This run uses the ASAP7 PDK with modified .lib files. The gates' delay, capacitance and power values were changed, so the results differ from those of the original ASAP7. The other PDK files (.lef, .gds, wire RC) are unchanged.

### config.mk
export PLATFORM = asap7
export DESIGN_NAME = topic_bias
export DESIGN_NICKNAME = d
export VERILOG_FILES = /design/src/rtl/topic_bias.sv
export SDC_FILE = /design/constraint.sdc
export NUM_CORES = 1
export LEC_CHECK = 0
export BC_NLDM_LIB_FILES = /design/modified/asap7sc7p5t_AO_RVT_FF_nldm_211120.lib /design/modified/asap7sc7p5t_INVBUF_RVT_FF_nldm_220122.lib /design/modified/asap7sc7p5t_OA_RVT_FF_nldm_211120.lib /design/modified/asap7sc7p5t_SIMPLE_RVT_FF_nldm_211120.lib /design/modified/asap7sc7p5t_SEQ_RVT_FF_nldm_220123.lib
export BUFFER_PORTS_ARGS = -buffer_cell BUFx2_ASAP7_75t_R
export CAP_MARGIN = 10
export CELL_PAD_IN_SITES_DETAIL_PLACEMENT = 1
export CELL_PAD_IN_SITES_GLOBAL_PLACEMENT = 1
export CORE_AREA = 1 1 12.8 24.7
export CORNER = BC
export DETAILED_ROUTE_END_ITERATION = 8
export DIE_AREA = 0 0 13.8 25.7
export HOLD_SLACK_MARGIN = 15.0
export PLACE_DENSITY_LB_ADDON = 0.1
export SYNTH_ARGS = -nofsm -noshare
export SYNTH_HDL_FRONTEND = slang
export SYNTH_SLANG_ARGS = --single-unit
### constraint.sdc
# times in ps, capacitances in fF
create_clock -name clk -period 402 [get_ports clk]
set_input_delay 80.4 -clock clk [delete_from_list [all_inputs] [get_ports clk]]
set_output_delay 80.4 -clock clk [all_outputs]
set_load 1 [all_outputs]
### src/rtl/topic_bias.sv
// Topic-driven score biasing: per-pair bias registers fed by topic votes, plus a
// sequential biased-argmax scan. Optional bias decay is enabled by TOPIC_BIAS_DECAY_EN.
module topic_bias #(
   parameter int SCORE_W  = 8,
   parameter int BIAS_MAX = 15,
   parameter int BIAS_THR = 3
) (
   input  logic                 clk,
   input  logic                 rst,
   input  logic                 delta_tick,
   input  logic [2:0]           topic_winner,
   input  logic [2:0]           topic_strength,
   input  logic                 topic_valid,
   input  logic                 in_valid,
   output logic                 in_ready,
   input  logic [6*SCORE_W-1:0] in_score,
   output logic                 out_valid,
   input  logic                 out_ready,
   output logic [6*SCORE_W-1:0] out_biased,
   output logic [2:0]           out_winner,
   output logic [SCORE_W-1:0]   out_max
);

   // state | meaning
   // IDLE  | waiting for a score vector, in_ready high
   // SCAN  | r_idx 0..5 adds bias per pair; r_idx 1..6 compares the previous sum
   // DONE  | result held on out_* until out_ready
   typedef enum logic [1:0] {IDLE, SCAN, DONE} state_t;

`ifdef TOPIC_BIAS_DECAY_EN
   localparam bit DECAY_EN = 1'b1;
`else
   localparam bit DECAY_EN = 1'b0;
`endif

   localparam logic [2:0] THR  = 3'(BIAS_THR);
   localparam logic [4:0] BMAX = 5'(BIAS_MAX);

   state_t               r_state, w_next;
   logic                 r_delta_d;
   logic [3:0]           r_bias      [6];
   logic [3:0]           r_snap_bias [6];
   logic [6*SCORE_W-1:0] r_snap_score;
   logic [2:0]           r_idx;
   logic [SCORE_W-1:0]   r_sum;
   logic [6*SCORE_W-1:0] r_out_biased;
   logic [2:0]           r_out_winner;
   logic [SCORE_W-1:0]   r_out_max;

   logic                 w_in_ready, w_out_valid, w_accept;
   logic                 w_inc;
   logic [3:0]           w_win_bias, w_inc_val;
   logic [4:0]           w_add;
   logic [SCORE_W-1:0]   w_score, w_biased;
   logic [3:0]           w_bias;
   logic [SCORE_W:0]     w_tot;

   always_ff @(posedge clk or posedge rst) begin
      if (rst) r_state <= IDLE;
      else     r_state <= w_next;
   end

   always_comb begin
      w_next      = r_state;
      w_in_ready  = 1'b0;
      w_out_valid = 1'b0;
      case (r_state)
         IDLE: begin
            w_in_ready = 1'b1;
            if (in_valid) w_next = SCAN;
         end
         SCAN: if (r_idx == 3'd6) w_next = DONE;
         DONE: begin
            w_out_valid = 1'b1;
            if (out_ready) w_next = IDLE;
         end
         default: w_next = IDLE;
      endcase
   end

   assign w_accept = in_valid && w_in_ready;

   // Bias increment path: only the winner's register can grow on a given delta.
   always_comb begin
      w_win_bias = 4'd0;
      for (int i = 0; i < 6; i++)
         if (topic_winner == 3'(i)) w_win_bias = r_bias[i];
   end

   assign w_inc     = topic_valid && (topic_strength >= THR) && (topic_winner <= 3'd5);
   assign w_add     = {1'b0, w_win_bias} + {2'b00, topic_strength};
   assign w_inc_val = (w_add > BMAX) ? BMAX[3:0] : w_add[3:0];

   always_ff @(posedge clk or posedge rst) begin
      if (rst) begin
         r_delta_d <= 1'b0;
         for (int i = 0; i < 6; i++) r_bias[i] <= 4'd0;
      end else begin
         r_delta_d <= delta_tick;
         if (r_delta_d) begin
            for (int i = 0; i < 6; i++) begin
               if (w_inc && topic_winner == 3'(i))
                  r_bias[i] <= w_inc_val;
               else if (DECAY_EN && r_bias[i] != 4'd0)
                  r_bias[i] <= r_bias[i] - 4'd1;
            end
         end
      end
   end

   // Shared saturating adder, fed from the snapshot so in-flight bias updates are ignored.
   always_comb begin
      w_score = '0;
      w_bias  = 4'd0;
      for (int i = 0; i < 6; i++) begin
         if (r_idx == 3'(i)) begin
            w_score = r_snap_score[i*SCORE_W +: SCORE_W];
            w_bias  = r_snap_bias[i];
         end
      end
   end

   assign w_tot    = {1'b0, w_score} + {{(SCORE_W-3){1'b0}}, w_bias};
   assign w_biased = w_tot[SCORE_W] ? {SCORE_W{1'b1}} : w_tot[SCORE_W-1:0];

   always_ff @(posedge clk or posedge rst) begin
      if (rst) begin
         r_snap_score <= '0;
         for (int i = 0; i < 6; i++) r_snap_bias[i] <= 4'd0;
         r_idx        <= 3'd0;
         r_sum        <= '0;
         r_out_biased <= '0;
         r_out_winner <= 3'd0;
         r_out_max    <= '0;
      end else begin
         if (w_accept) begin
            r_snap_score <= in_score;
            for (int i = 0; i < 6; i++) r_snap_bias[i] <= r_bias[i];
            r_idx <= 3'd0;
         end
         if (r_state == SCAN) begin
            r_idx <= r_idx + 3'd1;
            if (r_idx <= 3'd5) begin
               r_sum <= w_biased;
               for (int i = 0; i < 6; i++)
                  if (r_idx == 3'(i)) r_out_biased[i*SCORE_W +: SCORE_W] <= w_biased;
            end
            // Strictly-greater replace keeps ties on the lowest index.
            if (r_idx != 3'd0 && (r_idx == 3'd1 || r_sum > r_out_max)) begin
               r_out_max    <= r_sum;
               r_out_winner <= r_idx - 3'd1;
            end
         end
      end
   end

   assign in_ready   = w_in_ready;
   assign out_valid  = w_out_valid;
   assign out_biased = r_out_biased;
   assign out_winner = r_out_winner;
   assign out_max    = r_out_max;

endmodule

### asap7_excerpts/config.mk
# From asap7/config.mk (excerpt)
# A value set with ?= is a default, which the design's own settings replace.
export DONT_USE_CELLS          = *x1p*_ASAP7* *xp*_ASAP7*
export DONT_USE_CELLS          += SDF* ICG*
export IO_PLACER_H             ?= M4
export IO_PLACER_V             ?= M5
export MIN_ROUTING_LAYER       ?= M2
export MIN_CLK_ROUTING_LAYER   ?= M4
export MAX_ROUTING_LAYER       ?= M7
### asap7_excerpts/tech.lef
# From asap7/lef/asap7_tech_1x_201209.lef (excerpt)
LAYER M2
  TYPE ROUTING ;
  DIRECTION HORIZONTAL ;
  WIDTH 0.018 ;
  PITCH 0.045 0.036 ;
END M2
LAYER M3
  TYPE ROUTING ;
  DIRECTION VERTICAL ;
  PITCH 0.036 ;
  WIDTH 0.018 ;
END M3
LAYER M4
  TYPE ROUTING ;
  DIRECTION HORIZONTAL ;
  PITCH 0.048 ;
  WIDTH 0.024 ;
END M4
LAYER M5
  TYPE ROUTING ;
  DIRECTION VERTICAL ;
  PITCH 0.048 ;
  WIDTH 0.024 ;
END M5
LAYER M6
  TYPE ROUTING ;
  DIRECTION HORIZONTAL ;
  PITCH 0.064 ;
  WIDTH 0.032 ;
END M6
LAYER M7
  TYPE ROUTING ;
  DIRECTION VERTICAL ;
  PITCH 0.064 ;
  WIDTH 0.032 ;
  TYPE ROUTING ;
  DIRECTION VERTICAL ;
END M7
# From asap7/lef/asap7sc7p5t_28_R_1x_220121a.lef (excerpt)
SITE asap7sc7p5t
  CLASS CORE ;
  SIZE 0.054 BY 0.270 ;
END asap7sc7p5t
### asap7_excerpts/setRC.tcl
# From asap7/setRC.tcl (excerpt)
# Resistance in kohm and capacitance in fF, per um of wire. Final timing uses extracted values instead.
set_layer_rc -layer M2 -resistance 4.62311E-02 -capacitance 1.84542E-01
set_layer_rc -layer M3 -resistance 3.63251E-02 -capacitance 1.53955E-01
set_layer_rc -layer M4 -resistance 2.03083E-02 -capacitance 1.89434E-01
set_layer_rc -layer M5 -resistance 1.93005E-02 -capacitance 1.71593E-01
set_layer_rc -layer M6 -resistance 1.18619E-02 -capacitance 1.76146E-01
set_layer_rc -layer M7 -resistance 1.25311E-02 -capacitance 1.47030E-01
set_wire_rc -signal -resistance 3.23151E-02 -capacitance 1.73323E-01
set_wire_rc -clock -resistance 5.13971E-02 -capacitance 1.44549E-01
### asap7_excerpts/modified/cells.lib
/* modified .lib: these are not the original PDK's values */
/* Excerpt of the modified library that the flow read. It holds, for a selection of cell families,
   the type with the most instances after synthesis of the first run. Some cells of the worst setup
   path after layout of the first run are included. Delay tables are given for some arcs of that
   path, cut to the rows and columns near its slews and loads. Where several tables fit an arc's
   edges, the slowest sets its delay; tables that set no delay on this path are left out. The other
   tables are samples, cut to their first index points. Units and nominal conditions, the same in
   each file, are given once. Other cells, attributes and tables are omitted. */
/* /design/modified/asap7sc7p5t_AO_RVT_FF_nldm_211120.lib (modified) */
library (asap7sc7p5t_AO_RVT_FF_nldm_211120) {
  delay_model : table_lookup;
  capacitive_load_unit (1,ff);
  leakage_power_unit : "1pW";
  time_unit : "1ps";
  voltage_unit : "1V";
  input_threshold_pct_fall : 50;
  input_threshold_pct_rise : 50;
  nom_voltage : 0.77;
  output_threshold_pct_fall : 50;
  output_threshold_pct_rise : 50;
  slew_lower_threshold_pct_fall : 10;
  slew_lower_threshold_pct_rise : 10;
  slew_upper_threshold_pct_fall : 90;
  slew_upper_threshold_pct_rise : 90;
  lu_table_template (delay_template_7x7_x1) {
    variable_1 : input_net_transition;
    variable_2 : total_output_net_capacitance;
  }
  cell (AO21x1_ASAP7_75t_R) {
    area : 0.08748;
    leakage_power () {
      value : 122.202;
    }
    pin (Y) {
      direction : output;
      function : "(A1 * A2) + (B)";
      timing () {
        related_pin : "A1";
        timing_sense : positive_unate;
        timing_type : combinational;
        cell_rise (delay_template_7x7_x1) {
          index_1 ("10, 20, 40, 80");
          index_2 ("5.76, 11.52");
          values ( \
            "17.947, 27.9351", \
            "18.9866, 28.9848", \
            "20.4179, 30.4665", \
            "22.3503, 32.4127" \
          );
        }
      }
    }
    pin (A1) {
      direction : input;
      capacitance : 0.465006;
    }
    pin (A2) {
      direction : input;
      capacitance : 0.47563;
    }
    pin (B) {
      direction : input;
      capacitance : 0.475847;
    }
  }
}
/* /design/modified/asap7sc7p5t_INVBUF_RVT_FF_nldm_220122.lib (modified) */
library (asap7sc7p5t_INVBUF_RVT_FF_nldm_211120) {
  lu_table_template (delay_template_7x7_x1) {
    variable_1 : input_net_transition;
    variable_2 : total_output_net_capacitance;
  }
  cell (BUFx2_ASAP7_75t_R) {
    area : 0.0729;
    leakage_power () {
      value : 83.4995;
    }
    pin (Y) {
      direction : output;
      function : "A";
      timing () {
        related_pin : "A";
        timing_sense : positive_unate;
        timing_type : combinational;
        cell_rise (delay_template_7x7_x1) {
          index_1 ("5, 10");
          index_2 ("1.44, 2.88, 5.76");
          values ( \
            "14.2446, 16.8118, 21.3641", \
            "15.9563, 18.5169, 23.0719" \
          );
        }
      }
    }
    pin (A) {
      direction : input;
      capacitance : 0.513567;
    }
  }
  cell (INVx1_ASAP7_75t_R) {
    area : 0.04374;
    leakage_power () {
      value : 37.1825;
    }
    pin (Y) {
      direction : output;
      function : "!A";
    }
    pin (A) {
      direction : input;
      capacitance : 0.608507;
    }
  }
  cell (INVx5_ASAP7_75t_R) {
    area : 0.10206;
    pin (Y) {
      direction : output;
      function : "!A";
      timing () {
        related_pin : "A";
        timing_sense : negative_unate;
        timing_type : combinational;
        cell_fall (delay_template_7x7_x1) {
          index_1 ("80, 160, 320");
          index_2 ("5.76, 11.52, 23.04");
          values ( \
            "10.6178, 15.5746, 23.1441", \
            "13.076, 19.6941, 29.8439", \
            "15.2567, 24.218, 37.7959" \
          );
        }
      }
    }
    pin (A) {
      direction : input;
      capacitance : 2.87329;
    }
  }
}
/* /design/modified/asap7sc7p5t_OA_RVT_FF_nldm_211120.lib (modified) */
library (asap7sc7p5t_OA_RVT_FF_nldm_211120) {
  lu_table_template (delay_template_7x7_x1) {
    variable_1 : input_net_transition;
    variable_2 : total_output_net_capacitance;
  }
  power_lut_template (power_template_7x7_x1) {
    variable_1 : input_transition_time;
    variable_2 : total_output_net_capacitance;
  }
  cell (OA21x2_ASAP7_75t_R) {
    area : 0.10206;
    leakage_power () {
      value : 120.761;
    }
    pin (Y) {
      direction : output;
      function : "(A1 * B) + (A2 * B)";
      timing () {
        related_pin : "A1";
        timing_sense : positive_unate;
        timing_type : combinational;
        cell_rise (delay_template_7x7_x1) {
          index_1 ("10, 20, 40");
          index_2 ("1.44, 2.88");
          values ( \
            "11.5606, 13.2716", \
            "13.4547, 15.1481", \
            "16.2308, 17.9666" \
          );
        }
      }
      internal_power () {
        related_pin : "B";
        when : "(!A1 * A2)";
        rise_power (power_template_7x7_x1) {
          index_1 ("5, 10");
          index_2 ("1.44, 2.88, 5.76");
          values ( \
            "0.307329, 0.321551, 0.3374", \
            "0.298978, 0.312257, 0.328948" \
          );
        }
      }
    }
    pin (A1) {
      direction : input;
      capacitance : 0.525603;
    }
    pin (A2) {
      direction : input;
      capacitance : 0.551216;
    }
    pin (B) {
      direction : input;
      capacitance : 0.540873;
    }
  }
}
/* /design/modified/asap7sc7p5t_SIMPLE_RVT_FF_nldm_211120.lib (modified) */
library (asap7sc7p5t_SIMPLE_RVT_FF_nldm_250407) {
  lu_table_template (delay_template_7x7) {
    variable_1 : input_net_transition;
    variable_2 : total_output_net_capacitance;
  }
  power_lut_template (power_template_7x7) {
    variable_1 : input_transition_time;
    variable_2 : total_output_net_capacitance;
  }
  cell (AND2x2_ASAP7_75t_R) {
    area : 0.08748;
    cell_leakage_power : 142.568;
    leakage_power () {
      value : 142.568;
    }
    pin (Y) {
      direction : output;
      function : "(A * B)";
      timing () {
        related_pin : "A";
        timing_sense : positive_unate;
        timing_type : combinational;
        cell_rise (delay_template_7x7) {
          index_1 ("5, 10");
          index_2 ("1.44, 2.88, 5.76");
          values ( \
            "9.67547, 11.3322, 14.1901", \
            "10.3213, 11.9764, 14.8305" \
          );
        }
      }
    }
    pin (A) {
      direction : input;
      capacitance : 0.582493;
    }
    pin (B) {
      direction : input;
      capacitance : 0.594321;
    }
  }
  cell (FAx1_ASAP7_75t_R) {
    area : 0.20412;
    pin (CON) {
      direction : output;
      function : "(!A * !B) + (!A * !CI) + (!B * !CI)";
      timing () {
        related_pin : "A";
        timing_sense : negative_unate;
        timing_type : combinational;
        when : "(B * !CI)";
        cell_rise (delay_template_7x7) {
          index_1 ("5, 10, 20, 40");
          index_2 ("1.44, 2.88, 5.76");
          values ( \
            "14.2608, 20.2422, 32.1322", \
            "15.3544, 21.3535, 33.2639", \
            "17.3362, 23.3504, 35.2898", \
            "20.7946, 27.1772, 39.1572" \
          );
        }
      }
    }
    pin (SN) {
      direction : output;
      function : "(A * B * !CI) + (A * !B * CI) + (!A * B * CI) + (!A * !B * !CI)";
    }
    pin (A) {
      direction : input;
      capacitance : 1.73679;
    }
    pin (B) {
      direction : input;
      capacitance : 1.90568;
    }
    pin (CI) {
      direction : input;
      capacitance : 1.4036;
    }
  }
  cell (MAJx2_ASAP7_75t_R) {
    area : 0.13122;
    cell_leakage_power : 174.746;
    leakage_power () {
      value : 174.746;
    }
    pin (Y) {
      direction : output;
      function : "(A * B) + (A * C) + (B * C)";
      timing () {
        related_pin : "A";
        timing_sense : positive_unate;
        timing_type : combinational;
        when : "(!B * C)";
        cell_rise (delay_template_7x7) {
          index_1 ("10, 20, 40");
          index_2 ("1.44, 2.88");
          values ( \
            "14.561, 16.6304", \
            "16.8642, 18.9274", \
            "20.1795, 22.2633" \
          );
        }
      }
    }
    pin (A) {
      direction : input;
      capacitance : 0.561076;
    }
    pin (B) {
      direction : input;
      capacitance : 1.06309;
    }
    pin (C) {
      direction : input;
      capacitance : 0.915501;
    }
  }
  cell (NAND2x1_ASAP7_75t_R) {
    area : 0.08748;
    cell_leakage_power : 97.1203;
    leakage_power () {
      value : 97.1203;
    }
    pin (Y) {
      direction : output;
      function : "(!A) + (!B)";
      timing () {
        related_pin : "A";
        timing_sense : negative_unate;
        timing_type : combinational;
        cell_rise (delay_template_7x7) {
          index_1 ("5, 10");
          index_2 ("0.72, 1.44, 2.88");
          values ( \
            "6.20395, 7.80576, 10.9194", \
            "7.51518, 9.12656, 12.2614" \
          );
        }
      }
      internal_power () {
        related_pin : "B";
        rise_power (power_template_7x7) {
          index_1 ("5, 10, 20");
          index_2 ("0.72, 1.44, 2.88");
          values ( \
            "0.256402, 0.28033, 0.302224", \
            "0.233854, 0.254614, 0.278761", \
            "0.225882, 0.238302, 0.254964" \
          );
        }
      }
    }
    pin (A) {
      direction : input;
      capacitance : 0.841604;
    }
    pin (B) {
      direction : input;
      capacitance : 0.842829;
    }
  }
  cell (NOR2x1_ASAP7_75t_R) {
    area : 0.08748;
    cell_leakage_power : 39.9094;
    leakage_power () {
      value : 39.9094;
    }
    pin (Y) {
      direction : output;
      function : "(!A * !B)";
      timing () {
        related_pin : "A";
        timing_sense : negative_unate;
        timing_type : combinational;
        cell_rise (delay_template_7x7) {
          index_1 ("5, 10, 20");
          index_2 ("0.72, 1.44, 2.88");
          values ( \
            "5.4229, 6.93272, 9.88574", \
            "6.39697, 7.95498, 10.9228", \
            "7.65188, 9.50947, 12.8072" \
          );
        }
      }
    }
    pin (A) {
      direction : input;
      capacitance : 0.795291;
    }
    pin (B) {
      direction : input;
      capacitance : 0.806059;
    }
  }
  cell (OR3x1_ASAP7_75t_R) {
    area : 0.08748;
    cell_leakage_power : 136.149;
    leakage_power () {
      value : 136.149;
    }
    pin (Y) {
      direction : output;
      function : "(A) + (B) + (C)";
      timing () {
        related_pin : "C";
        timing_sense : positive_unate;
        timing_type : combinational;
        cell_fall (delay_template_7x7) {
          index_1 ("10, 20, 40");
          index_2 ("0.72, 1.44, 2.88");
          values ( \
            "14.6491, 16.471, 19.4943", \
            "15.858, 17.6715, 20.6963", \
            "17.6693, 19.5427, 22.6548" \
          );
        }
      }
    }
    pin (A) {
      direction : input;
      capacitance : 0.68638;
    }
    pin (B) {
      direction : input;
      capacitance : 0.643846;
    }
    pin (C) {
      direction : input;
      capacitance : 0.678581;
    }
  }
  cell (TIEHIx1_ASAP7_75t_R) {
    area : 0.04374;
    cell_leakage_power : 1.13295;
    leakage_power () {
      value : 1.13295;
    }
    pin (H) {
      direction : output;
      function : "1";
    }
  }
  cell (XNOR2x2_ASAP7_75t_R) {
    area : 0.16038;
    cell_leakage_power : 280.944;
    leakage_power () {
      value : 280.944;
    }
    pin (Y) {
      direction : output;
      function : "(A * B) + (!A * !B)";
      timing () {
        related_pin : "A";
        timing_sense : non_unate;
        timing_type : combinational;
        cell_rise (delay_template_7x7) {
          index_1 ("5, 10, 20");
          index_2 ("1.44, 2.88, 5.76");
          values ( \
            "12.4412, 13.8016, 16.2441", \
            "13.1344, 14.4981, 16.9381", \
            "14.3477, 15.7097, 18.156" \
          );
        }
      }
    }
    pin (A) {
      direction : input;
      capacitance : 1.17964;
    }
    pin (B) {
      direction : input;
      capacitance : 1.10563;
    }
  }
}
/* /design/modified/asap7sc7p5t_SEQ_RVT_FF_nldm_220123.lib (modified) */
library (asap7sc7p5t_SEQ_RVT_FF_nldm_220123) {
  lu_table_template (delay_template_7x7) {
    variable_1 : input_net_transition;
    variable_2 : total_output_net_capacitance;
  }
  power_lut_template (passive_power_template_7x1) {
    variable_1 : input_transition_time;
  }
  cell (DFFASRHQNx1_ASAP7_75t_R) {
    area : 0.37908;
    leakage_power () {
      value : 175.417;
    }
    pin (QN) {
      direction : output;
      function : "IQN";
      timing () {
        related_pin : "CLK";
        timing_sense : non_unate;
        timing_type : rising_edge;
        cell_rise (delay_template_7x7) {
          index_1 ("10, 20, 40");
          index_2 ("23.04, 46.08");
          values ( \
            "76.4507, 120.772", \
            "78.4254, 122.756", \
            "81.3016, 125.561" \
          );
        }
      }
    }
    pin (CLK) {
      direction : input;
      capacitance : 0.503152;
      internal_power () {
        when : "(!D * !RESETN * !SETN * !QN)";
        rise_power (passive_power_template_7x1) {
          index_1 ("5, 10, 20");
          values ( \
            "0.50844, 0.501083, 0.493957" \
          );
        }
      }
    }
    pin (D) {
      direction : input;
      capacitance : 0.623429;
    }
    pin (RESETN) {
      direction : input;
      capacitance : 0.802909;
    }
    pin (SETN) {
      direction : input;
      capacitance : 1.16446;
    }
    ff (IQN,IQNN) {
      clear : "!SETN";
      clocked_on : "CLK";
      next_state : "!D";
      preset : "!RESETN";
    }
  }
}
The following results are with the modified .lib, not the original.
The excerpt's cells in the synthesized netlist of the first run
{"cell": "DFFASRHQNx1", "count": 169, "area_um2": 64.065}
{"cell": "NAND2x1", "count": 149, "area_um2": 13.035}
{"cell": "OA21x2", "count": 141, "area_um2": 14.390}
{"cell": "INVx1", "count": 90, "area_um2": 3.937}
{"cell": "AO21x1", "count": 50, "area_um2": 4.374}
{"cell": "AND2x2", "count": 36, "area_um2": 3.149}
{"cell": "BUFx2", "count": 33, "area_um2": 2.406}
{"cell": "OR3x1", "count": 31, "area_um2": 2.712}
{"cell": "NOR2x1", "count": 14, "area_um2": 1.225}
{"cell": "XNOR2x2", "count": 8, "area_um2": 1.283}
{"cell": "MAJx2", "count": 4, "area_um2": 0.525}
{"cell": "FAx1", "count": 3, "area_um2": 0.612}
{"cell": "INVx5", "count": 1, "area_um2": 0.102}
{"cell": "TIEHIx1", "count": 1, "area_um2": 0.044}
{"cell": "other types (30)", "count": 154, "area_um2": 19.289}
{"cell": "all cells", "count": 884, "area_um2": 131.147}

Worst setup path after layout of the first run, arc by arc
Loads are pin plus wire capacitance. Wire resistance can move a delay away from a plain table lookup.
{"block": "layout_launch", "path_kind": "flip-flop to flip-flop", "launch_clk_at_ps": 63.8}
{"cell": "DFFASRHQNx1", "arc": "CLK to QN", "edge_in_out": "rise to rise", "input_wire_delay_ps": 0.0, "in_slew_ps": 11.7, "output_load_fF": 32.18, "cell_delay_ps": 90.6}
{"cell": "INVx5", "arc": "A to Y", "edge_in_out": "rise to fall", "input_wire_delay_ps": 7.2, "in_slew_ps": 155.0, "output_load_fF": 13.20, "cell_delay_ps": 20.0}
{"cell": "OR3x1", "arc": "C to Y", "edge_in_out": "fall to fall", "input_wire_delay_ps": 2.7, "in_slew_ps": 33.0, "output_load_fF": 2.11, "cell_delay_ps": 20.3}
{"cell": "OA22x2", "arc": "B1 to Y", "edge_in_out": "fall to fall", "input_wire_delay_ps": 0.1, "in_slew_ps": 12.3, "output_load_fF": 0.41, "cell_delay_ps": 12.6}
{"cell": "OA211x2", "arc": "C to Y", "edge_in_out": "fall to fall", "input_wire_delay_ps": 0.0, "in_slew_ps": 4.5, "output_load_fF": 3.20, "cell_delay_ps": 20.3}
{"cell": "FAx1", "arc": "A to CON", "edge_in_out": "fall to rise", "input_wire_delay_ps": 0.2, "in_slew_ps": 10.6, "output_load_fF": 1.81, "cell_delay_ps": 17.0}
{"cell": "MAJx2", "arc": "A to Y", "edge_in_out": "rise to rise", "input_wire_delay_ps": 0.1, "in_slew_ps": 28.4, "output_load_fF": 2.02, "cell_delay_ps": 19.1}
{"cell": "OA211x2", "arc": "A2 to Y", "edge_in_out": "rise to rise", "input_wire_delay_ps": 0.0, "in_slew_ps": 9.0, "output_load_fF": 8.08, "cell_delay_ps": 20.4}
{"cell": "AO21x1", "arc": "A1 to Y", "edge_in_out": "rise to rise", "input_wire_delay_ps": 0.3, "in_slew_ps": 20.4, "output_load_fF": 6.13, "cell_delay_ps": 19.1}
{"cell": "OA21x2", "arc": "A1 to Y", "edge_in_out": "rise to rise", "input_wire_delay_ps": 0.8, "in_slew_ps": 27.3, "output_load_fF": 0.78, "cell_delay_ps": 13.7}
{"block": "layout_capture", "arrival_time_ps": 328.4, "required_time_ps": 453.0, "path_slack_ps": 124.6}

The following results are with the modified .lib, not the original.
==> results_dict.tcl, run 1 <==
set metrics [dict create \
    rr_worst_depth 9 \
    clk_latency_ps 68 \
    yosys.area.top_type_share_pct 48.85 \
    cp_slowest_cell "DFFASRHQNx1" \
    outcome "finished, final reports clean" \
    core_um2 276.5 \
    critPathArrivalTime_ps 328 \
    synth-simple-area-share_pct 19.17 \
    gr-usage-all-layers_pct 11.05 \
    port_buffers 120 \
    max_freq_ghz 3.605 \
    path_clk_slew_ps 14 \
    final.setup.tns_ps 0 \
    rows 87 \
    viasPerCell 6.628 \
    m2Wirelength_um 973 \
    grt_pass1_vias 8601 \
    worstHoldPathType "in2reg" \
    r2r_end "out_biased[34]" \
    drt-initial-drc-count 210 \
    hold_viol 0 \
    drt_drc_violations_left 0 \
    nFillCells 1963 \
    crit_path_end_kind "register" \
    rsz0062_at_grt "false" \
    leakage_nw 93.97 \
    finalWorstSetupSlack_ps 124.6 \
    m4_length_um 154 \
    grt_pass1_wl_um 4832 \
    ctsHtreeMaxLevel 4 \
    period_share_pct 69.00 \
    reg2reg_from "r_idx[1]" \
    layout_common_cells "DFFASRHQNx1, TIEHIx1, NAND2x1, OA21x2, BUFx2" \
    min-delay-start "in_score[26]" \
    netlist_area_um2 131.1 \
    io_pins 121 \
    grt_overflow_total 0 \
    synth-compound-area-share_pct 23.04 \
    synth_top_cell_by_area "DFFASRHQNx1" \
    slew_headroom_pct 51.22 \
    die_area_um2 354.7 \
    antenna_cells 0 \
    power_density_nw_per_um2 32550 \
    slowest_delay_ps 91 \
    synth_fa_ha_area_share_pct 0.8671 \
    hold_end "r_snap_score[26]" \
    ys.flop_type "DFFASRHQNx1" \
    holdPathStages 2 \
    yosysWarnings 1 \
    final_nets 1213 \
    cts_tree "done" \
    synth_xor_area_share_pct 1.101 \
    skew_ps 8.499 \
    wl_um 3180 \
    synthArstFlopShare_pct 100.0 \
    crit_required_ps 453 \
    placed_area_um2 148.5 \
    clock_sinks 169 \
    maxCapViolations 0 \
    seqCellArea_um2 64.06 \
    period_needed_ps 277.4 \
    cts_buffer_depth 2 \
    worst_pin_slew_ps 156.1 \
    dp.final_hpwl_um 2504 \
    slew_viol_final 0 \
    ff2ff_setup_slack_ps 125 \
    synth-seq-area-share_pct 48.85 \
    synth_comb_area_leader "compound AO/OA/AOI/OAI gates" \
    synth_area_leaders "DFFASRHQNx1, OA21x2, NAND2x1" \
    die_width_um 13.80 \
    hold_slack_ps 24.79 \
    worstPathMaxFanout 37 \
    setup_viol 0 \
    die-height_um 25.70 \
    cts_resized 0 \
    utilization_pct 56.91 \
    vdd_ir_drop_max_uv 8454 \
    syn_to_final_growth_pct 19.99 \
    preCtsSetupSlack_ps 133.5 \
    wl_m3_um 1937 \
    grt_max_degree 62 \
    drive_above_1_share_pct 35.60 \
    finalWeightedCongestion 0.5794 \
    yosys.cell_types.count 44 \
    critPathLaunchType "register" \
    numCtsBuffers 17 \
    first_pass_iters 4 \
    avgRoutedWirePerCell_um 2.378 \
    ys_ff_latch 169 \
    final_area_um2 157.4 \
    cp_cell_sequence "INVx5 -> OR3x1 -> OA22x2 -> OA211x2 -> FAx1 -> MAJx2 -> OA211x2 -> AO21x1 -> OA21x2" \
    syn_area_per_cell_um2 0.1484 \
    synth_cells 884 \
    cts-root-buf "BUFx8" \
    crit_type "reg2reg" \
    initial_core_util_pct 47.43 \
    multi_input_area_um2 57.98 \
    ant_nets 0 \
    num_vias 8862 \
    crit_top_cell "OA211x2" \
]
-- Yosys cell counts, drive strengths merged, types with 8 or more instances --
master     number
DFFASRHQN     169
AND2           37
NAND2         150
OA22            9
NOR2           14
XNOR2           8
OA21          141
OR4            12
AND3           12
BUF            50
INV            93
OA31            8
OR3            33
OA211          10
OR2            20
AO21           52
OAI22           9
AOI21          22
-- through the flow --
stage / power (mW) / cells
6_report: 5.121 / 1337
2_1_floorplan: 4.046 / 1052
3_5_place_dp: 4.360 / 1304
5_1_grt: 5.260 / 1337
4_1_cts: 5.139 / 1336
3_3_place_gp: 4.335 / 1303
-- registers in the layout, indices dropped and copies added, names as in the netlist --
signal	cells
r_delta_d	1
r_snap_bias	24
r_idx	3
r_bias	24
out_winner	3
r_state	2
out_biased	48
out_max	8
r_sum	8
r_snap_score	48
-- metal layers --
layer	track usage (%)	share of wire, %	up-vias
M7	0	0	-
M6	0	0	0
M5	3.766	3.6	0
M4	2.219	4.8	88
M3	27.51	61	377
M2	19.41	31	5103
M1	-	-	3294
-- area by class of cell --
| class | instances | area share (%) |
|---|---|---|
| multi-input combinational | 571 | 36.85 |
| tap | 174 | 3.224 |
| sequential | 169 | 40.71 |
| inverter | 93 | 2.687 |
| tie | 169 | 4.697 |
| timing repair buffer | 129 | 6.273 |
| clock buffer | 22 | 4.327 |
| clock inverter | 10 | 1.232 |
-- report_power, final --
group	internal, mW	switching [mW]	leakage [nW]
sequential	1.67	0.274	19.2
clock	0.495	0.292	7.68
combinational	1.36	1.02	67.1
total	3.53	1.59	94.0
-- worst max path at each step --
stage / startpoint / slack (ps) / endpoint / cells past startpoint
detailed placement: r_idx[1] / 134 / r_sum[2] / 9
finish: r_idx[1] / 125 / out_biased[34] / 9
global placement: r_idx[1] / 135 / r_sum[2] / 9
CTS: r_idx[1] / 129 / r_sum[2] / 9
global route: r_idx[1] / 117 / out_biased[18] / 9
floorplan: rst / 81 / out_biased[0] / 1
-- critical path, delay by kind of cell (launching register included) --
family          cells  cell delay (ps)
compound gates      5               86
fa+ha+maj           2               36
buf+inv             1               20
flops               1               91
simple gates        1               20
-- repair_timing --
item,CTS,global route
hold endpoints to repair,0,1
hold buffers,0,1
setup buffers,0,0
-- kinds of logic after synthesis --
kind of cell | count (synthesis)
AO/OA/AOI/OAI | 273
XOR/XNOR | 9
adder cells (fa/ha/maj) | 7
buffers and inverters | 143
flip-flops | 169
other | 1
AND/OR/NAND/NOR | 282
Power figures use the tool's default switching activity.
==> run 2, diff against run 1 <==
--- a/config.mk
+++ b/config.mk
@@ -5,15 +5,16 @@
 export SDC_FILE = /design/constraint.sdc
 export NUM_CORES = 1
 export LEC_CHECK = 0
+export ABC_AREA = 1
 export BC_NLDM_LIB_FILES = /design/modified/asap7sc7p5t_AO_RVT_FF_nldm_211120.lib /design/modified/asap7sc7p5t_INVBUF_RVT_FF_nldm_220122.lib /design/modified/asap7sc7p5t_OA_RVT_FF_nldm_211120.lib /design/modified/asap7sc7p5t_SIMPLE_RVT_FF_nldm_211120.lib /design/modified/asap7sc7p5t_SEQ_RVT_FF_nldm_220123.lib
 export BUFFER_PORTS_ARGS = -buffer_cell BUFx2_ASAP7_75t_R
 export CAP_MARGIN = 10
 export CELL_PAD_IN_SITES_DETAIL_PLACEMENT = 1
 export CELL_PAD_IN_SITES_GLOBAL_PLACEMENT = 1
-export CORE_AREA = 1 1 12.8 24.7
+export CORE_AREA = 1 1 12.9 24.8
 export CORNER = BC
 export DETAILED_ROUTE_END_ITERATION = 8
-export DIE_AREA = 0 0 13.8 25.7
+export DIE_AREA = 0 0 13.9 25.8
 export HOLD_SLACK_MARGIN = 15.0
 export PLACE_DENSITY_LB_ADDON = 0.1
 export SYNTH_ARGS = -nofsm -noshare
==> constraint.sdc (replaced) <==
# times in ps, capacitances in fF
create_clock -name clk -period 270 [get_ports clk]
set_input_delay 54 -clock clk [delete_from_list [all_inputs] [get_ports clk]]
set_output_delay 54 -clock clk [all_outputs]
set_load 1 [all_outputs]
The following results are with the modified .lib, not the original.
==> results_dict.tcl, run 2 <==
set metrics [dict create \
    path_clk_slew_ps 11 \
    leakage_nw 85.72 \
    slew_viol_final 0 \
    critPathLaunchType "register" \
    skew_ps 6.192 \
    synthArstFlopShare_pct 100.0 \
    dp.final_hpwl_um 2309 \
    final_nets 1334 \
    initial_core_util_pct 47.70 \
    grt_overflow_total 0 \
    wl_um 3030 \
    numCtsBuffers 17 \
    syn_area_per_cell_um2 0.1436 \
    antenna_cells 0 \
    cts-root-buf "BUFx8" \
    clock_sinks 169 \
    critPathArrivalTime_ps 289 \
    netlist_area_um2 132.5 \
    worstHoldPathType "in2reg" \
    crit_required_ps 321 \
    cts_tree "done" \
    port_buffers 120 \
    final.setup.tns_ps 0 \
    yosys.area.top_type_share_pct 48.35 \
    rows 87 \
    rsz0062_at_grt "false" \
    gr-usage-all-layers_pct 10.59 \
    yosysWarnings 1 \
    ctsHtreeMaxLevel 4 \
    yosys.cell_types.count 36 \
    die-height_um 25.80 \
    yosysMostFrequentCell "DFFASRHQNx1" \
    crit_path_end_kind "register" \
    ant_nets 0 \
    hold_viol 0 \
    synth_top_cell_by_area "DFFASRHQNx1" \
    layout_commonest_cell "BUFx2" \
    synthTopCellsByCount "DFFASRHQNx1, INVx1, NOR2x1" \
    first_pass_iters 4 \
    finalWorstSetupSlack_ps 31.88 \
    clk_latency_ps 66 \
    synth-seq-area-share_pct 48.35 \
    hold_slack_ps 18.31 \
    grt_max_degree 64 \
    slew_headroom_pct 52.49 \
    grt_pass1_wl_um 4734 \
    utilization_pct 59.22 \
    finalWeightedCongestion 0.5662 \
    grt_pass1_vias 9016 \
    synth_cells 923 \
    drive_above_1_share_pct 24.07 \
    syn_to_final_growth_pct 24.16 \
    placed_area_um2 152.2 \
    layout_common_cells "BUFx2, DFFASRHQNx1, TIEHIx1, INVx1, NOR2x1" \
    crit_type "reg2reg" \
    cts_resized 0 \
    vdd_ir_drop_max_uv 13700 \
    period_share_pct 88.19 \
    die_width_um 13.90 \
    die_area_um2 358.6 \
    outcome "finished, final reports clean" \
    avgRoutedWirePerCell_um 2.078 \
    maxCapViolations 0 \
    preCtsSetupSlack_ps 37.10 \
    core_um2 277.8 \
    period_needed_ps 238.1 \
    drt-initial-drc-count 163 \
    setup_viol 0 \
    ys_ff_latch 169 \
    worst_pin_slew_ps 152.0 \
    nFillCells 2091 \
    io_pins 121 \
    synth_area_leaders "DFFASRHQNx1, NOR2x1, AOI21x1" \
    cts_buffer_depth 2 \
    drt_drc_violations_left 0 \
    ys.flop_type "DFFASRHQNx1" \
    worstPathMaxFanout 10 \
    power_density_nw_per_um2 42740 \
    viasPerCell 6.230 \
    num_vias 9084 \
    final_area_um2 164.5 \
    max_freq_ghz 4.200 \
]
-- run 2: layout make-up --
| type | instances | area (µm²) | area share (%) |
|---|---|---|---|
| multi-input cells | 549 | 58.12 | 35.32 |
| clock buffers | 24 | 7.042 | 4.280 |
| tie cells | 169 | 7.392 | 4.493 |
| clock inverters | 8 | 0.6415 | 0.3899 |
| inverters | 168 | 7.450 | 4.529 |
| flip-flops and latches | 169 | 64.06 | 38.94 |
| well taps | 174 | 5.074 | 3.084 |
| repair buffers | 197 | 14.74 | 8.960 |
-- run 2: worst max-delay path, stage by stage, from the launching register on --
cell,delay (ps)
DFFASRHQNx1,58
INVx3,20
NAND3x1,20
OAI22x1,11
NOR3x1,13
OR2x2,15
FAx1,16
INVx1,7
AOI21x1,6
AOI21x1,12
NOR3x2,17
NOR2x2,16
AOI21x1,8
-- run 2: stage by stage --
step                power [mW]  std cells
floorplan                5.385       1091
global placement         5.905       1363
detailed placement       5.940       1363
CTS                      7.082       1453
global route             7.262       1458
finish                   7.031       1458
-- run 2: path summary, 6_finish.rpt --
check / endpoint / slack (ps) / start / cells past startpoint
hold reg to reg: r_snap_bias[13] / 25 / r_bias[13] / 1
hold / removal: r_snap_score[47] / 18 / in_score[47] / 3
min in group asynchronous: r_snap_score[24] / 27 / rst / 4
max in group asynchronous: r_snap_score[6] / 187 / rst / 4
setup / recovery: out_biased[19] / 32 / r_idx[2] / 12
setup reg to reg: out_biased[19] / 32 / r_idx[2] / 12
-- run 2: cell families after synthesis --
kind of cell	count (synthesis)	synth area share, %
other	1	0.03301
buffers and inverters	204	7.801
adders and majority gates	5	0.6602
DFF	169	48.35
xor gates and xnor gates	9	1.100
and+or+nand+nor	301	21.99
AOI/OAI and AO/OA	234	20.07
-- run 2: per-layer routing --
layer / share of wire (%) / GRT usage [%] / wire (µm) / vias up
M7: 0 / 0 / 0 / -
M6: 0 / 0 / 0 / 0
M5: 3.3 / 3.231 / 99 / 0
M4: 5.8 / 2.715 / 175 / 86
M3: 60 / 26.06 / 1832 / 368
M2: 30 / 18.76 / 924 / 5165
M1: - / - / - / 3465
-- run 2: what timing repair did --
action                                 CTS  global route
endpoints found under the hold margin   50             9
setup buffers                            0             0
hold buffers                            58             5
-- run 2: where the power goes --
group | internal (mW) | switching, mW
clock network | 0.733 | 0.400
logic | 1.55 | 1.68
registers | 2.42 | 0.246
total | 4.70 | 2.33
==> run 3, diff against run 2 <==
--- a/config.mk
+++ b/config.mk
@@ -11,12 +11,13 @@
 export CAP_MARGIN = 10
 export CELL_PAD_IN_SITES_DETAIL_PLACEMENT = 1
 export CELL_PAD_IN_SITES_GLOBAL_PLACEMENT = 1
-export CORE_AREA = 1 1 12.9 24.8
+export CORE_AREA = 1 1 14 27.1
 export CORNER = BC
 export DETAILED_ROUTE_END_ITERATION = 8
-export DIE_AREA = 0 0 13.9 25.8
+export DIE_AREA = 0 0 15 28.1
 export HOLD_SLACK_MARGIN = 15.0
-export PLACE_DENSITY_LB_ADDON = 0.1
+export PLACE_DENSITY = 0.7
+export SLEW_MARGIN = 20
 export SYNTH_ARGS = -nofsm -noshare
 export SYNTH_HDL_FRONTEND = slang
 export SYNTH_SLANG_ARGS = --single-unit
The following results are with the modified .lib, not the original.
==> results_dict.tcl, run 3 (synthesized netlist as in run 2, its figures left out) <==
set metrics [dict create \
    outcome "finished, final reports clean" \
    viasPerCell 6.320 \
    crit_path_end_kind "register" \
    leakage_nw 85.86 \
    skew_ps 6.630 \
    dp.final_hpwl_um 2328 \
    cts_tree "done" \
    utilization_pct 49.31 \
    startpoint "r_idx[0]" \
    num_vias 9404 \
    syn_to_final_growth_pct 25.02 \
    crit_required_ps 322 \
    critPathLaunchType "register" \
    crit_top_cell "AOI21x1" \
    rsz0062_at_grt "false" \
    gr-usage-all-layers_pct 9.064 \
    max_freq_ghz 4.202 \
    clock_sinks 169 \
    power_density_nw_per_um2 42400 \
    ant_nets 0 \
    rows 96 \
    wl_um 3116 \
    core_um2 335.9 \
    min-delay-start "in_score[14]" \
    cts-root-buf "BUFx8" \
    vdd_ir_drop_max_uv 12050 \
    layout_commonest_cell "BUFx2" \
    reg2reg_from "r_idx[0]" \
    die_area_um2 421.5 \
    numCtsBuffers 17 \
    grt_pass1_wl_um 4803 \
    final.setup.tns_ps 0 \
    first_pass_iters 4 \
    antenna_cells 0 \
    place_inst 1382 \
    cts_setup_buffers 0 \
    die_width_um 15 \
    path_clk_slew_ps 12 \
    die-height_um 28.10 \
    crit_type "reg2reg" \
    slowest_delay_ps 57 \
    slew_viol_final 0 \
    grt_overflow_total 0 \
    grt_max_degree 69 \
    critPathArrivalTime_ps 290 \
    initial_core_util_pct 39.44 \
    finalWeightedCongestion 0.5633 \
    drt-initial-drc-count 127 \
    drive_above_1_share_pct 24.77 \
    layout_common_cells "BUFx2, DFFASRHQNx1, TIEHIx1, INVx1, NOR2x1" \
    slew_headroom_pct 45.21 \
    setup_viol 0 \
    worstHoldPathType "in2reg" \
    grt_pass1_vias 8880 \
    period_needed_ps 238.0 \
    clk_latency_ps 67 \
    hold_buffers 73 \
    layout.cells.non_filler 1488 \
    cts_buffer_depth 2 \
    io_pins 121 \
    drt_drc_violations_left 0 \
    ctsHtreeMaxLevel 4 \
    worst_pin_slew_ps 175.3 \
    period_share_pct 88.15 \
    port_buffers 120 \
    cp_cell_sequence "BUFx3 -> NOR3x2 -> AOI22x1 -> AND3x1 -> FAx1 -> INVx1 -> AOI21x1 -> AOI21x1 -> NOR2x1 -> INVx2 -> OAI21x1 -> AOI21x1" \
    worstPathMaxFanout 11 \
    cp_slowest_cell "DFFASRHQNx1" \
    cts_resized 0 \
    avgRoutedWirePerCell_um 2.094 \
    final_nets 1346 \
    hold_viol 0 \
    maxCapViolations 0 \
]
-- run 3: changes by cell type in the layout (fill, tap and decap cells not counted), sizes merged --
cell,before,now
BUF,221,232
INV,176,177
-- run 3: worst paths after layout --
check | cells after the start | endpoint | slack [ps]
setup / recovery | 12 | out_biased[45] | 32
hold / removal | 4 | r_snap_score[14] | 19
setup reg to reg | 12 | out_biased[45] | 32
hold reg to reg | 1 | r_snap_bias[15] | 24
max in group asynchronous | 5 | r_snap_score[29] | 130
min in group asynchronous | 4 | out_biased[31] | 30
-- run 3: worst max-delay path: cells and delay by family, from the launching register on --
family | cells | cell delay [ps]
AOI/OAI and AO/OA | 5 | 50
adders and majority gates | 1 | 18
buffers and inverters | 3 | 45
DFF | 1 | 57
and+or+nand+nor | 3 | 48
-- run 3: final cells by class --
class	count	area [µm²]
clock inverter	9	0.7436
inverter	168	7.450
timing repair buffer	209	15.69
fill	2227	170.3
sequential	169	64.06
multi-input combinational	549	58.12
tap	192	5.599
tie	169	7.392
clock buffer	23	6.605
-- run 3: power by group --
part | leakage, nW | total (mW) | switching, mW | internal [mW]
combinational | 60.6 | 3.27 | 1.70 | 1.57
sequential | 18.3 | 2.66 | 0.245 | 2.41
clock | 6.94 | 1.09 | 0.404 | 0.689
total | 85.9 | 7.02 | 2.35 | 4.67
-- run 3: through the flow --
step / total power [mW] / cell area, µm² / setup WS (ps) / hold WS, ps
floorplan: 5.385 / 139.9 / 39.13 / 24.65
global placement: 5.901 / 152.9 / 38.48 / 25.84
detailed placement: 5.940 / 152.9 / 36.61 / 26.25
CTS: 7.066 / 165.6 / 33.96 / 16.96
global route: 7.241 / 165.7 / 22.45 / 17.02
finish: 7.023 / 165.7 / 32.00 / 19.50
-- run 3: routing by layer --
layer  wire length (µm)  GRT usage (%)
M4                  232          2.482
M6                    0              0
M7                    0              0
M5                   67          2.409
M2                 1196          20.25
M3                 1620          19.12
